==> src/rtl/nrdiv_seq_ctrl_if.sv <==
// Request/result bundle between a requesting unit and the divide controller.
interface nrdiv_seq_ctrl_if #(
    parameter int W = 24
);
    logic         start;
    logic [W-1:0] dividend;
    logic [W-1:0] divisor;
    logic         busy;
    logic         done;
    logic [W-1:0] quotient;
    logic [W-1:0] remainder;
    logic         dbz;

    modport master (
        output start, dividend, divisor,
        input  busy, done, quotient, remainder, dbz
    );

    modport slave (
        input  start, dividend, divisor,
        output busy, done, quotient, remainder, dbz
    );
endinterface

==> src/rtl/nrdiv_seq_ctrl.sv <==
// Iterative unsigned non-restoring divider, one quotient bit per clock.
//
//   state  | meaning
//   -------+-----------------------------------------------------------
//   IDLE   | waiting for start; also finishes a pending divide-by-zero
//   RUN    | one shift/add-or-subtract step per clock, W steps in total
//   FIX    | final remainder correction, publish result, pulse done
module nrdiv_seq_ctrl #(
    parameter int W  = 24,
    parameter int CW = 5
) (
    input  logic            clk,
    input  logic            rst,
    nrdiv_seq_ctrl_if.slave bus
);

    typedef enum logic [1:0] {
        S_IDLE = 2'd0,
        S_RUN  = 2'd1,
        S_FIX  = 2'd2
    } state_t;

    state_t        state_q, state_d;
    logic [W:0]    a_q, a_d;
    logic [W-1:0]  q_q, q_d;
    logic [W:0]    m_q, m_d;
    logic [CW-1:0] cnt_q, cnt_d;
    logic          dbz_pend_q, dbz_pend_d;
    logic          done_q, done_d;
    logic          dbz_q, dbz_d;
    logic [W-1:0]  quot_q, quot_d;
    logic [W-1:0]  rem_q, rem_d;

    // A is one bit wider than the operands so the partial remainder stays in
    // [-M, M) after every step even for a full-range divisor.
    logic [W:0] a_sh;
    logic [W:0] a_step;
    logic [W:0] a_fix;

    // Datapath for one non-restoring step and the final correction.
    always_comb begin
        a_sh   = {a_q[W-1:0], q_q[W-1]};
        a_step = a_q[W] ? (a_sh + m_q) : (a_sh - m_q);
        a_fix  = a_q[W] ? (a_q + m_q) : a_q;
    end

    // Next-state and result logic.
    always_comb begin
        state_d    = state_q;
        a_d        = a_q;
        q_d        = q_q;
        m_d        = m_q;
        cnt_d      = cnt_q;
        dbz_pend_d = 1'b0;
        done_d     = 1'b0;
        dbz_d      = dbz_q;
        quot_d     = quot_q;
        rem_d      = rem_q;
        unique case (state_q)
            S_IDLE: begin
                if (dbz_pend_q) begin
                    // Divide-by-zero: dividend was parked in Q at acceptance.
                    done_d = 1'b1;
                    dbz_d  = 1'b1;
                    quot_d = '1;
                    rem_d  = q_q;
                end else if (bus.start) begin
                    q_d = bus.dividend;
                    if (bus.divisor != '0) begin
                        a_d     = '0;
                        m_d     = {1'b0, bus.divisor};
                        cnt_d   = '0;
                        state_d = S_RUN;
                    end else begin
                        dbz_pend_d = 1'b1;
                    end
                end
            end
            S_RUN: begin
                a_d   = a_step;
                q_d   = {q_q[W-2:0], ~a_step[W]};
                cnt_d = cnt_q + CW'(1);
                if (cnt_q == CW'(W - 1)) begin
                    state_d = S_FIX;
                end
            end
            S_FIX: begin
                a_d     = a_fix;
                quot_d  = q_q;
                rem_d   = a_fix[W-1:0];
                dbz_d   = 1'b0;
                done_d  = 1'b1;
                state_d = S_IDLE;
            end
            default: begin
                state_d = S_IDLE;
            end
        endcase
    end

    // State, working registers and held results.
    always_ff @(posedge clk or posedge rst) begin
        if (rst) begin
            state_q    <= S_IDLE;
            a_q        <= '0;
            q_q        <= '0;
            m_q        <= '0;
            cnt_q      <= '0;
            dbz_pend_q <= 1'b0;
            done_q     <= 1'b0;
            dbz_q      <= 1'b0;
            quot_q     <= '0;
            rem_q      <= '0;
        end else begin
            state_q    <= state_d;
            a_q        <= a_d;
            q_q        <= q_d;
            m_q        <= m_d;
            cnt_q      <= cnt_d;
            dbz_pend_q <= dbz_pend_d;
            done_q     <= done_d;
            dbz_q      <= dbz_d;
            quot_q     <= quot_d;
            rem_q      <= rem_d;
        end
    end

    assign bus.busy      = (state_q == S_RUN) || (state_q == S_FIX);
    assign bus.done      = done_q;
    assign bus.dbz       = dbz_q;
    assign bus.quotient  = quot_q;
    assign bus.remainder = rem_q;

endmodule

==> src/flat_wrapper.sv <==
// flat-port wrapper written by rule: the top's interface ports become plain ports
module nrdiv_seq_ctrl_flat 
#(
    parameter int W  = 24,
    parameter int CW = 5
)
  (clk, rst, bus_start, bus_dividend, bus_divisor, bus_busy, bus_done, bus_quotient, bus_remainder, bus_dbz);
  nrdiv_seq_ctrl_if #(.W(W)) bus_i ();
  input  logic clk;
  input  logic rst;
  input wire logic [$bits(bus_i.start)-1:0] bus_start;
  input wire logic [$bits(bus_i.dividend)-1:0] bus_dividend;
  input wire logic [$bits(bus_i.divisor)-1:0] bus_divisor;
  output wire logic [$bits(bus_i.busy)-1:0] bus_busy;
  output wire logic [$bits(bus_i.done)-1:0] bus_done;
  output wire logic [$bits(bus_i.quotient)-1:0] bus_quotient;
  output wire logic [$bits(bus_i.remainder)-1:0] bus_remainder;
  output wire logic [$bits(bus_i.dbz)-1:0] bus_dbz;
  assign bus_i.start = bus_start;
  assign bus_i.dividend = bus_dividend;
  assign bus_i.divisor = bus_divisor;
  assign bus_busy = bus_i.busy;
  assign bus_done = bus_i.done;
  assign bus_quotient = bus_i.quotient;
  assign bus_remainder = bus_i.remainder;
  assign bus_dbz = bus_i.dbz;
  nrdiv_seq_ctrl #(.W(W), .CW(CW)) u_core (.clk(clk), .rst(rst), .bus(bus_i));
endmodule
==> config.mk <==
export PLATFORM = ihp-sg13g2
export DESIGN_NAME = nrdiv_seq_ctrl_flat
export DESIGN_NICKNAME = d
export VERILOG_FILES = /design/src/rtl/nrdiv_seq_ctrl_if.sv /design/src/rtl/nrdiv_seq_ctrl.sv /design/src/flat_wrapper.sv
export SDC_FILE = /design/constraint.sdc
export NUM_CORES = 1
export LEC_CHECK = 0
export BUFFER_PORTS_ARGS = -buffer_cell sg13g2_buf_1
export CORE_UTILIZATION = 61
export CTS_BUF_LIST = sg13g2_buf_8
export CTS_CLUSTER_DIAMETER = 40
export DETAILED_ROUTE_END_ITERATION = 10
export PLACE_DENSITY = 0.83
export SLEW_MARGIN = 15
export SYNTH_ARGS = -nofsm -noshare
export SYNTH_HDL_FRONTEND = slang
export SYNTH_SLANG_ARGS = --single-unit
export TNS_END_PERCENT = 20
==> constraint.sdc <==
create_clock -name clk -period 4.6 [get_ports clk]
set_clock_uncertainty 0.2 [all_clocks]
set_input_delay 0.23 -clock clk [delete_from_list [all_inputs] [get_ports clk]]
set_output_delay 0.23 -clock clk [all_outputs]
set_load 0.02 [all_outputs]
==> ihp-sg13g2_excerpts/config.mk <==
# Excerpt of ihp-sg13g2/config.mk
# The design's config.mk overrides what is set with ?=.
export DONT_USE_CELLS += \
sg13g2_lgcp_1 \
sg13g2_sighold \
sg13g2_slgcp_1 \
sg13g2_dfrbp_2
export MIN_ROUTING_LAYER    ?= Metal2
export MAX_ROUTING_LAYER    ?= Metal5
==> ihp-sg13g2_excerpts/tech.lef <==
# Excerpt of ihp-sg13g2/lef/sg13g2_tech.lef
LAYER Metal2
  TYPE ROUTING ;
  DIRECTION VERTICAL ;
  PITCH 0.48 ;
  WIDTH 0.20 ;
END Metal2
LAYER Metal3
  TYPE ROUTING ;
  DIRECTION HORIZONTAL ;
  PITCH 0.42 ;
  WIDTH 0.20 ;
END Metal3
LAYER Metal4
  TYPE ROUTING ;
  DIRECTION VERTICAL ;
  PITCH 0.48 ;
  WIDTH 0.20 ;
END Metal4
LAYER Metal5
  TYPE ROUTING ;
  DIRECTION HORIZONTAL ;
  PITCH 0.42 ;
  WIDTH 0.20 ;
END Metal5
# Excerpt of ihp-sg13g2/lef/sg13g2_stdcell.lef
SITE CoreSite
  CLASS CORE ;
  SIZE 0.48 BY 3.78 ;
END CoreSite
==> ihp-sg13g2_excerpts/setRC.tcl <==
# Excerpt of ihp-sg13g2/setRC.tcl
# kohm/um and pF/um, for estimates until the routed wires are extracted.
set_layer_rc -layer Metal2 -resistance 2.53519E-03 -capacitance 1.69121E-04
set_layer_rc -layer Metal3 -resistance 1.54329E-03 -capacitance 1.82832E-04
set_layer_rc -layer Metal4 -resistance 6.31424E-04 -capacitance 1.66454E-04
set_layer_rc -layer Metal5 -resistance 6.84051E-04 -capacitance 8.57431E-05
set_wire_rc -signal -resistance 2.07259E-03 -capacitance 1.73072E-04
set_wire_rc -clock -resistance 2.48603E-03 -capacitance 1.44812E-04
==> ihp-sg13g2_excerpts/cells.lib <==
/* Excerpt of the cell library that the flow read, with its values unchanged. Cells: for some kinds
   of gate, the type with the most instances after synthesis (run 1). It also covers part of the
   worst setup path after synthesis (run 1). Some of that path's arcs have their delay table, with
   only the index points near the path's slews and loads. Of an arc's conditions, only those that
   set its delay on the path are kept. Everything else is left out. */
/* ihp-sg13g2/lib/sg13g2_stdcell_typ_1p20V_25C.lib */
library (sg13g2_stdcell_typ_1p20V_25C) {
  delay_model : table_lookup;
  capacitive_load_unit (1,pf);
  leakage_power_unit : "1pW";
  time_unit : "1ns";
  voltage_unit : "1V";
  nom_temperature : 25;
  nom_voltage : 1.2;
  operating_conditions (sg13g2_stdcell_typ_1p20V_25C) {
    process : 1;
    temperature : 25;
    voltage : 1.2;
  }
  lu_table_template (TIMING_DELAY_7x7ds1) {
    variable_1 : input_net_transition;
    variable_2 : total_output_net_capacitance;
  }
  cell (sg13g2_a22oi_1) {
    area : 10.8486;
    pin (Y) {
      direction : "output";
      function : "!((A1*A2)+(B1*B2))";
      timing () {
        related_pin : "A1";
        timing_sense : negative_unate;
        timing_type : combinational;
        when : "(A2 * B1)";
        cell_fall (TIMING_DELAY_7x7ds1) {
          index_1 ("0.0966, 0.174");
          index_2 ("0.001, 0.0234");
          values ( \
            "0.0760862, 0.181709", \
            "0.0964667, 0.219119" \
          );
        }
      }
    }
    pin (A1) {
      direction : "input";
      capacitance : 0.00310361;
      rise_capacitance : 0.00308057;
      fall_capacitance : 0.00312665;
    }
    pin (A2) {
      direction : "input";
      capacitance : 0.00309569;
      rise_capacitance : 0.00314706;
      fall_capacitance : 0.00304433;
    }
    pin (B1) {
      direction : "input";
      capacitance : 0.00303787;
      rise_capacitance : 0.00317505;
      fall_capacitance : 0.0029007;
    }
    pin (B2) {
      direction : "input";
      capacitance : 0.00301539;
      rise_capacitance : 0.00307879;
      fall_capacitance : 0.002952;
    }
  }
  cell (sg13g2_and4_1) {
    area : 14.5152;
    pin (X) {
      direction : "output";
      function : "(A*B*C*D)";
      timing () {
        related_pin : "B";
        timing_sense : positive_unate;
        timing_type : combinational;
        cell_fall (TIMING_DELAY_7x7ds1) {
          index_1 ("0.0186, 0.0966, 0.174");
          index_2 ("0.001, 0.0234");
          values ( \
            "0.069027, 0.126704", \
            "0.106531, 0.165229", \
            "0.131452, 0.191854" \
          );
        }
      }
    }
    pin (A) {
      direction : "input";
      capacitance : 0.00236977;
      rise_capacitance : 0.0023564;
      fall_capacitance : 0.00238314;
    }
    pin (B) {
      direction : "input";
      capacitance : 0.00249579;
      rise_capacitance : 0.00253026;
      fall_capacitance : 0.00246131;
    }
    pin (C) {
      direction : "input";
      capacitance : 0.00249119;
      rise_capacitance : 0.00253497;
      fall_capacitance : 0.00244741;
    }
    pin (D) {
      direction : "input";
      capacitance : 0.00249915;
      rise_capacitance : 0.00255237;
      fall_capacitance : 0.00244592;
    }
  }
  cell (sg13g2_buf_4) {
    area : 14.5152;
    pin (X) {
      direction : "output";
      function : "A";
      timing () {
        related_pin : "A";
        timing_sense : positive_unate;
        timing_type : combinational;
        cell_fall (TIMING_DELAY_7x7ds1) {
          index_1 ("0.0186, 0.0966");
          index_2 ("0.001, 0.0936");
          values ( \
            "0.0624446, 0.126646", \
            "0.0998451, 0.165055" \
          );
        }
      }
    }
    pin (A) {
      direction : "input";
      capacitance : 0.00370215;
      rise_capacitance : 0.0038592;
      fall_capacitance : 0.00354511;
    }
  }
  cell (sg13g2_dfrbpq_1) {
    area : 48.9888;
    cell_leakage_power : 510.516;
    pin (Q) {
      direction : "output";
      function : "IQ";
      timing () {
        related_pin : "CLK";
        timing_sense : non_unate;
        timing_type : rising_edge;
        cell_fall (TIMING_DELAY_7x7ds1) {
          index_1 ("0.0186, 0.0966");
          index_2 ("0.001, 0.0234");
          values ( \
            "0.154285, 0.209118", \
            "0.191894, 0.246853" \
          );
        }
      }
    }
    pin (CLK) {
      direction : "input";
      capacitance : 0.00276968;
      rise_capacitance : 0.00296935;
      fall_capacitance : 0.00253673;
    }
    pin (D) {
      direction : "input";
      capacitance : 0.00141962;
      rise_capacitance : 0.00140953;
      fall_capacitance : 0.00142972;
    }
    pin (RESET_B) {
      direction : "input";
      capacitance : 0.00508666;
      rise_capacitance : 0.00509659;
      fall_capacitance : 0.00507838;
    }
    ff (IQ,IQN) {
      clear : "RESET_B'";
      clocked_on : "CLK";
      next_state : "D";
    }
  }
  cell (sg13g2_nand2_1) {
    area : 7.2576;
    cell_leakage_power : 81.2456;
    pin (Y) {
      direction : "output";
      function : "!(A*B)";
    }
    pin (A) {
      direction : "input";
      capacitance : 0.00288593;
      rise_capacitance : 0.00292764;
      fall_capacitance : 0.00284422;
    }
    pin (B) {
      direction : "input";
      capacitance : 0.00297812;
      rise_capacitance : 0.00309603;
      fall_capacitance : 0.0028602;
    }
  }
  cell (sg13g2_nand4_1) {
    area : 10.8864;
    pin (Y) {
      direction : "output";
      function : "!(A*B*C*D)";
      timing () {
        related_pin : "A";
        timing_sense : negative_unate;
        timing_type : combinational;
        cell_fall (TIMING_DELAY_7x7ds1) {
          index_1 ("0.0186, 0.0966, 0.174");
          index_2 ("0.001, 0.0234, 0.039");
          values ( \
            "0.0571422, 0.23621, 0.358715", \
            "0.0832838, 0.269501, 0.392465", \
            "0.101703, 0.302745, 0.426483" \
          );
        }
      }
    }
    pin (A) {
      direction : "input";
      capacitance : 0.00287103;
      rise_capacitance : 0.00290247;
      fall_capacitance : 0.00283958;
    }
    pin (B) {
      direction : "input";
      capacitance : 0.00301034;
      rise_capacitance : 0.00310698;
      fall_capacitance : 0.00291369;
    }
    pin (C) {
      direction : "input";
      capacitance : 0.00302907;
      rise_capacitance : 0.00313842;
      fall_capacitance : 0.00291972;
    }
    pin (D) {
      direction : "input";
      capacitance : 0.00299934;
      rise_capacitance : 0.00312127;
      fall_capacitance : 0.00287742;
    }
  }
  cell (sg13g2_nor4_2) {
    area : 21.7728;
    pin (Y) {
      direction : "output";
      function : "!(A+B+C+D)";
      timing () {
        related_pin : "A";
        timing_sense : negative_unate;
        timing_type : combinational;
        cell_rise (TIMING_DELAY_7x7ds1) {
          index_1 ("0.0186, 0.0966");
          index_2 ("0.001, 0.0468, 0.078");
          values ( \
            "0.111204, 0.386114, 0.570494", \
            "0.13666, 0.41212, 0.597162" \
          );
        }
      }
    }
    pin (A) {
      direction : "input";
      capacitance : 0.00575888;
      rise_capacitance : 0.00569235;
      fall_capacitance : 0.0058254;
    }
    pin (B) {
      direction : "input";
      capacitance : 0.00571716;
      rise_capacitance : 0.00569981;
      fall_capacitance : 0.0057345;
    }
    pin (C) {
      direction : "input";
      capacitance : 0.00567206;
      rise_capacitance : 0.00570015;
      fall_capacitance : 0.00564397;
    }
    pin (D) {
      direction : "input";
      capacitance : 0.00553397;
      rise_capacitance : 0.00571868;
      fall_capacitance : 0.00534926;
    }
  }
  cell (sg13g2_o21ai_1) {
    area : 9.072;
    cell_leakage_power : 126.64;
    pin (Y) {
      direction : "output";
      function : "!((A1+A2)*B1)";
    }
    pin (A1) {
      direction : "input";
      capacitance : 0.00337155;
      rise_capacitance : 0.00346418;
      fall_capacitance : 0.00327892;
    }
    pin (A2) {
      direction : "input";
      capacitance : 0.0033406;
      rise_capacitance : 0.00352754;
      fall_capacitance : 0.00315366;
    }
    pin (B1) {
      direction : "input";
      capacitance : 0.00320963;
      rise_capacitance : 0.00329962;
      fall_capacitance : 0.00311964;
    }
  }
  cell (sg13g2_or4_1) {
    area : 14.5152;
    pin (X) {
      direction : "output";
      function : "(A+B+C+D)";
      timing () {
        related_pin : "A";
        timing_sense : positive_unate;
        timing_type : combinational;
        cell_fall (TIMING_DELAY_7x7ds1) {
          index_1 ("0.0186, 0.0966, 0.174");
          index_2 ("0.001, 0.0234");
          values ( \
            "0.186325, 0.273292", \
            "0.21251, 0.299456", \
            "0.231399, 0.318971" \
          );
        }
      }
    }
    pin (A) {
      direction : "input";
      capacitance : 0.00258785;
      rise_capacitance : 0.00260102;
      fall_capacitance : 0.00257468;
    }
    pin (B) {
      direction : "input";
      capacitance : 0.00249715;
      rise_capacitance : 0.00253225;
      fall_capacitance : 0.00246206;
    }
    pin (C) {
      direction : "input";
      capacitance : 0.00246439;
      rise_capacitance : 0.00251537;
      fall_capacitance : 0.00241342;
    }
    pin (D) {
      direction : "input";
      capacitance : 0.00238229;
      rise_capacitance : 0.00248657;
      fall_capacitance : 0.00227801;
    }
  }
}
Cells and area after synthesis (run 1), for the excerpt's cell types
Instances and area: nand2_1 (count 174, area of all instances 1262.8 um^2); dfrbpq_1 (count 131, area of all instances 6417.5 um^2); o21ai_1 (count 101, area of all instances 916.3 um^2); a22oi_1 (count 61, area of all instances 661.8 um^2); nand4_1 (count 12, area of all instances 130.6 um^2); and4_1 (count 5, area of all instances 72.6 um^2); nor4_2 (count 4, area of all instances 87.1 um^2); buf_4 (count 3, area of all instances 43.5 um^2); or4_1 (count 2, area of all instances 29.0 um^2); types not in the excerpt (24) (count 640, area of all instances 6377.6 um^2); all cells (count 1133, area of all instances 15998.9 um^2).

Slew, load and delay along the worst setup path after synthesis (run 1)
OpenSTA, ideal clock, no wires.

Kind: register -> register. Launch clock arrival: 0.0000 ns.

Arcs: dfrbpq_1 (timing arc CLK -> Q, transitions rise -> fall, input transition 0.0000 ns, fanout 1, output load 0.0168 pF, arc delay 0.1839 ns); buf_16 (timing arc A -> X, transitions fall -> fall, input transition 0.0597 ns, fanout 8, output load 0.0291 pF, arc delay 0.0877 ns); nor4_2 (timing arc C -> Y, transitions fall -> rise, input transition 0.0228 ns, fanout 9, output load 0.0288 pF, arc delay 0.2597 ns); a21oi_2 (timing arc A2 -> Y, transitions rise -> fall, input transition 0.2976 ns, fanout 1, output load 0.0050 pF, arc delay 0.1190 ns); xor2_1 (timing arc B -> X, transitions fall -> fall, input transition 0.0680 ns, fanout 5, output load 0.0168 pF, arc delay 0.1442 ns); a221oi_1 (timing arc B1 -> Y, transitions fall -> rise, input transition 0.1260 ns, fanout 1, output load 0.0030 pF, arc delay 0.1484 ns); a221oi_1 (timing arc A2 -> Y, transitions rise -> fall, input transition 0.1107 ns, fanout 1, output load 0.0036 pF, arc delay 0.1048 ns); buf_4 (timing arc A -> X, transitions fall -> fall, input transition 0.0771 ns, fanout 5, output load 0.0130 pF, arc delay 0.0989 ns); and4_1 (timing arc B -> X, transitions fall -> fall, input transition 0.0271 ns, fanout 1, output load 0.0058 pF, arc delay 0.0856 ns); nor4_2 (timing arc A -> Y, transitions fall -> rise, input transition 0.0334 ns, fanout 4, output load 0.0115 pF, arc delay 0.1788 ns); a22oi_1 (timing arc A1 -> Y, transitions rise -> fall, input transition 0.1589 ns, fanout 1, output load 0.0058 pF, arc delay 0.1178 ns); nor3_2 (timing arc B -> Y, transitions fall -> rise, input transition 0.0826 ns, fanout 4, output load 0.0120 pF, arc delay 0.1348 ns); nor3_1 (timing arc B -> Y, transitions rise -> fall, input transition 0.1151 ns, fanout 1, output load 0.0057 pF, arc delay 0.0747 ns); nor4_2 (timing arc B -> Y, transitions fall -> rise, input transition 0.0481 ns, fanout 4, output load 0.0106 pF, arc delay 0.1736 ns); a21o_1 (timing arc B1 -> X, transitions rise -> rise, input transition 0.1531 ns, fanout 1, output load 0.0029 pF, arc delay 0.1084 ns); nand4_1 (timing arc A -> Y, transitions rise -> fall, input transition 0.0310 ns, fanout 3, output load 0.0116 pF, arc delay 0.1463 ns); a221oi_1 (timing arc B1 -> Y, transitions fall -> rise, input transition 0.1637 ns, fanout 4, output load 0.0113 pF, arc delay 0.2350 ns); nor4_1 (timing arc C -> Y, transitions rise -> fall, input transition 0.2094 ns, fanout 1, output load 0.0026 pF, arc delay 0.0881 ns); or4_1 (timing arc A -> X, transitions fall -> fall, input transition 0.0574 ns, fanout 1, output load 0.0056 pF, arc delay 0.2172 ns); xnor2_1 (timing arc A -> Y, transitions fall -> fall, input transition 0.0504 ns, fanout 2, output load 0.0058 pF, arc delay 0.1063 ns); a21o_1 (timing arc A2 -> X, transitions fall -> fall, input transition 0.0565 ns, fanout 1, output load 0.0014 pF, arc delay 0.1170 ns).

Arrival time: 2.9299 ns. Required time: 4.2810 ns. Path slack: 1.3511 ns.

==> results_dict.tcl, run 1 <==
set metrics [dict create \
    cts_resized 0 \
    cp-start-kind "flop" \
    drt-total-wl_mm 35.6 \
    syn-cell-area_mm2 0.0160 \
    dp_hpwl_mm 25.7 \
    finalCriticalPeriod_ps 3820 \
    grt_overflow 0 \
    cts-root-buf "buf_8" \
    synth-seq-area-share_pct 40.1 \
    finalSetupViolCount 0 \
    clkLatencyLatePin_ps 300 \
    core_mm2 0.0256 \
    cts.sink_count 131 \
    taps 0 \
    dp_slack_ps 897 \
    htree_num_levels 5 \
    cp.required_ps 4560 \
    finalHoldViolCount 0 \
    pin_count 102 \
    drt_first_pass_iters 4 \
    die_area_mm2 0.0388 \
    drive_gt1_share_pct 4.37 \
    antenna_found_initial 0 \
    port_buffers 101 \
    mostFrequentLayoutCell "buf_1" \
    path_class "flop to flop" \
    drt_iter0_markers 576 \
    grt_pass1_wl_mm 56.2 \
    layout_common_cells "buf_1, nand2_1, dfrbpq_1" \
    ys_warn_count 1 \
    clock.fmax_ghz 0.262 \
    wl_per_cell_um 26.9 \
    fin_ws_ps 779 \
    ant_nets 0 \
    status "finished, violations left" \
    die_width_um 197 \
    n_antenna_cell 0 \
    track_usage_pct 12.2 \
    grt_max_degree 17 \
    fin_nets 1376 \
    tightest_slew_ps 473 \
    cp-end-kind "flop" \
    vias_per_cell 6.58 \
    critPathMaxFanout 8 \
    routabilityCongestion 0.517 \
    slew_headroom_pct 81.1 \
    die_h_um 197 \
    start_util_pct 62.5 \
    arrival_ps 3780 \
    drv_fanout 1 \
    cts_tree "built" \
    finalMaxSlewViolations 0 \
    hold_path.class "input pin to flop" \
    synth_cells 1133 \
    clk_pin_slew_ps 30 \
    clockBufferDepth 3 \
    dr_total_vias 8723 \
    rsz0062_at_grt "no" \
    area_delta_synth_final_pct 16.0 \
    numCtsBuffers 49 \
    max-cap-violations 0 \
    grt_pass1_vias 8353 \
    fin_crit_sh_pct 83.1 \
    synth_fp_nets 1184 \
    synth_top_flop_cell "dfrbpq_1" \
    yosysUniqueCellTypes 33 \
    tns_ps 0 \
    violations "fanout limit" \
    drc_errors 0 \
    rows 42 \
    syn_avg_cell_area_um2 14.1 \
    synth_seq_cells 131 \
]
cell usage after synthesis (6+ instances only):
library cell	count	area, µm²
a21o_1	17	216
buf_1	96	697
and3_1	6	76.2
nor4_1	14	152
nand2b_1	20	181
nand3_1	33	299
a21oi_1	61	553
nor3_1	19	172
nor2b_1	10	90.7
xnor2_1	86	1250
o21ai_1	101	916
nand4_1	12	131
inv_1	87	474
nor2_1	71	515
mux2_1	34	617
and2_1	17	154
xor2_1	20	290
a22oi_1	61	662
or2_1	14	127
a221oi_1	19	276
dfrbpq_1	131	6420
nand2_1	174	1260
final timing paths:
path	depth (start not counted)	slack, ps	endpoint	from
max	19	780	u_core.q_q[0]	u_core.m_q[2]
min reg2reg	2	80	u_core.bus.remainder[1]	u_core.bus.remainder[1]
min in group asynchronous	2	70	u_core.q_q[20]	rst
max reg2reg	19	780	u_core.q_q[0]	u_core.m_q[2]
max in group asynchronous	7	2960	u_core.m_q[7]	rst
min	5	40	u_core.q_q[20]	bus_dividend[20]
stage by stage:
step	util [%]	instance area (µm²)	hold WS (ps)	std cells
detailed placement	64.9	16600	73.8	1227
CTS	72.4	18500	8.79	1325
finish	72.5	18600	44.1	1326
global route	72.5	18600	29.5	1326
global placement	64.9	16600	72.9	1227
floorplan	-	16000	66.4	1133
sequential cells by signal, indices dropped and copies added (netlist names):
signal / cells
u_core.a_q: 25
u_core.bus.dbz: 1
u_core.dbz_pend_q: 1
u_core.cnt_q: 5
u_core.bus.remainder: 24
u_core.m_q: 24
u_core.bus.quotient: 24
u_core.bus.done: 1
u_core.q_q: 24
u_core.state_q: 2
worst max-delay path, stage by stage (launching register included):
cell,delay [ps]
dfrbpq_1,240
nor4_2,180
buf_1,200
and4_1,230
nand3_1,260
nor2_2,170
a21oi_2,90
xor2_1,220
nor3_1,160
nand3_1,150
nand3_1,120
nor3_1,80
nor4_2,200
a21o_1,120
nand4_1,190
a221oi_1,290
nor3_1,110
or4_1,220
xnor2_1,120
a21oi_1,120
area by class of cell:
| cell class | count | area (µm²) |
|---|---|---|
| clock buffers | 49 | 1160 |
| clock inverters | 3 | 16.3 |
| fillers | 1149 | 7050 |
| inverters | 87 | 474 |
| multi-input cells | 813 | 8310 |
| flip-flops and latches | 131 | 6420 |
| repair buffers | 243 | 2190 |
cell families (layout without fill, tap and decap cells):
group	Yosys count	in the layout	share of synthesized area (%)
AO/OA/AOI/OAI	261	261	16.6
XOR/XNOR	106	106	9.62
buffers and inverters	189	382	7.98
flip-flops	131	131	40.1
multiplexers	34	34	3.86
AND/OR/NAND/NOR	412	412	21.9
routing by layer:
metal,up-vias,global-route usage [%],wire length [µm]
Metal1,4302,-,-
Metal2,4036,33.0,19000
Metal3,385,17.3,14300
Metal4,0,0.446,2320
Metal5,-,0,0
what timing repair did:
action	4_1_cts	5_1_grt
setup endpoints to repair	0	0
hold endpoints to repair	46	1
hold buffers	46	1
setup buffers	0	0
Power of run 1 is not shown: default switching activity piles up to over one toggle a cycle in this logic, so the estimate is an artifact.
==> inputs of run 2 (changes only) <==
- CORE_UTILIZATION: 61 -> 55
- PLACE_DENSITY: 0.83 -> 0.79
- clock period: 4.6 -> 3.5 ns (I/O delays scaled with it)
==> results_dict.tcl, run 2 (synthesis gave the netlist of run 1 again) <==
set metrics [dict create \
    wl_per_cell_um 26.0 \
    path_cells "nor4_2 -> buf_2 -> a21oi_2 -> xor2_1 -> a221oi_1 -> a221oi_1 -> buf_1 -> and4_1 -> nor4_2 -> a22oi_1 -> nor3_2 -> a21oi_2 -> nor4_2 -> a21o_1 -> nand4_1 -> a221oi_1 -> buf_2 -> nor3_2 -> or4_1 -> xnor2_1 -> a21o_1" \
    dp_hpwl_mm 26.2 \
    power.internal_mw 6.13 \
    p_leak_nw 712 \
    p_per_area_mw_per_mm2 517 \
    rsz0062_at_grt "yes" \
    taps 0 \
    critPathMaxFanout 7 \
    dp_slack_ps 50.2 \
    wl_metal2_mm 19.3 \
    grt_max_degree 17 \
    seq_power_share_pct 34.1 \
    core_mm2 0.0283 \
    arrival_ps 3380 \
    critPathMaxStageDelay_ps 230 \
    fin_crit_sh_pct 97.1 \
    finalCriticalPeriod_ps 3400 \
    die_area_mm2 0.0423 \
    drive_gt1_share_pct 5.87 \
    tns_ps 0 \
    power_mw 9.79 \
    r2r-end "u_core.a_q[24]" \
    post_dp_cell_area_mm2 0.0167 \
    finalSetupViolCount 0 \
    grt_overflow 0 \
    clock.fmax_ghz 0.294 \
    combPwrFrac_pct 50.2 \
    ir_worst_vdd_mv 7.58 \
    clkPwrFrac_pct 15.7 \
    r2r_start "u_core.m_q[1]" \
    drt_first_pass_iters 5 \
    holdCritStartpoint "u_core.bus.remainder[1]" \
    cp-start-kind "flop" \
    status "finished, violations left" \
    cts.sink_count 131 \
    grt_pass1_wl_mm 55.9 \
    fin_cells 1363 \
    fin_util_pct 67.0 \
    worst_hold_path.endpoint "u_core.bus.remainder[1]" \
    numCtsBuffers 49 \
    violations "fanout limit" \
    cts-root-buf "buf_8" \
    dr_total_vias 8814 \
    top_register "u_core.a_q" \
    rows 44 \
    vias_per_cell 6.47 \
    dpl.cell_count 1242 \
    ant_nets 0 \
    routabilityCongestion 0.497 \
    fin_ws_ps 102 \
    netSwitchingFraction_pct 37.3 \
    clk_pin_slew_ps 20 \
    clkLatencyLatePin_ps 300 \
    final_area_mm2 0.0189 \
    cts_tree "built" \
    worst-r2r-setup-slack_ps 100 \
    reg2reg_depth 21 \
    grt_pass1_vias 8539 \
    clockBufferDepth 3 \
    die_h_um 206 \
    finalMaxSlewViolations 0 \
    antenna_found_initial 0 \
    path_buf_inv 3 \
    layout_common_cells "buf_1, nand2_1, dfrbpq_1" \
    tightest_slew_ps 510 \
    hold_path.class "flop to flop" \
    largest_register_ff_count 25 \
    hold_slack_ps 83.7 \
    drv_fanout 1 \
    n_antenna_cell 0 \
    n_fill_cell 1380 \
    area_delta_synth_final_pct 18.4 \
    path_class "flop to flop" \
    port_buffers 101 \
    path_delay_family "simple AND/OR/NAND/NOR gates" \
    cp-end-kind "flop" \
    drt-total-wl_mm 35.4 \
    die_width_um 206 \
    drc_errors 0 \
    track_usage_pct 11.1 \
    slew_headroom_pct 79.7 \
    mostFrequentLayoutCell "buf_1" \
    fin_nets 1413 \
    pin_count 102 \
    wl_metal4_mm 2.03 \
    finalHoldViolCount 0 \
    hold_path_depth 2 \
    start_util_pct 56.6 \
    crit_start "u_core.m_q[1]" \
    cp_slowest_cell "nor4_2" \
    p_sw_mw 3.65 \
    max-cap-violations 0 \
    drt_iter0_markers 495 \
    cp.required_ps 3480 \
    htree_num_levels 5 \
    wl_metal3_mm 14.1 \
]
-- run 2: changes by cell type in the layout (fill, tap and decap cells not counted), sizes merged --
cell and delta:
dlygate4sd3 +3, buf +34
-- run 2: worst max path at each step --
stage                           to  slack (ps)  cells past startpoint
finish              u_core.a_q[24]         100                     21
global placement    u_core.a_q[24]         190                     19
global route        u_core.a_q[24]        -170                     21
floorplan           u_core.a_q[24]         250                     20
detailed placement  u_core.a_q[24]          50                     19
CTS                 u_core.a_q[24]          20                     19
-- run 2: area by class of cell --
class                      count  area [µm²]  share of cell area (%)
sequential                   131        6420                    33.9
inverter                      87         474                    2.50
clock buffer                  49        1160                    6.10
clock inverter                 3        16.3                  0.0862
timing repair buffer         280        2520                    13.3
multi-input combinational    813        8350                    44.1
-- run 2: tightest hold or removal path: cells and delay by family, from the launching register on --
kind | cells | cell delay (ps)
flip-flops | 1 | 170
AND/OR/NAND/NOR | 1 | 40
AO/OA/AOI/OAI | 1 | 40
-- run 2: routing by layer --
metal   up-vias  global-route usage (%)  share of wire [%]
Metal5        -                       0              0.068
Metal4        4                   0.736                5.7
Metal3      350                    16.2                 40
Metal2     4084                    28.8                 54
Metal1     4376                       -                  -
-- run 2: what timing repair did --
item                                    CTS  global route
setup buffers                             0            19
hold buffers                             50             0
endpoints found under the hold margin    51             0
resized for setup                         0            15
endpoints found under the setup margin    0             9
-- run 2: power groups by stage --
stage | Combinational (mW) | Sequential, mW | Clock [mW]
floorplan | 3.87 | 3.15 | 0
detailed placement | 4.58 | 3.35 | 0
finish | 4.91 | 3.34 | 1.53
global placement | 4.48 | 3.33 | 0
CTS | 4.67 | 3.33 | 1.53
global route | 5.40 | 3.40 | 1.60
Power figures use the tool's default switching activity.
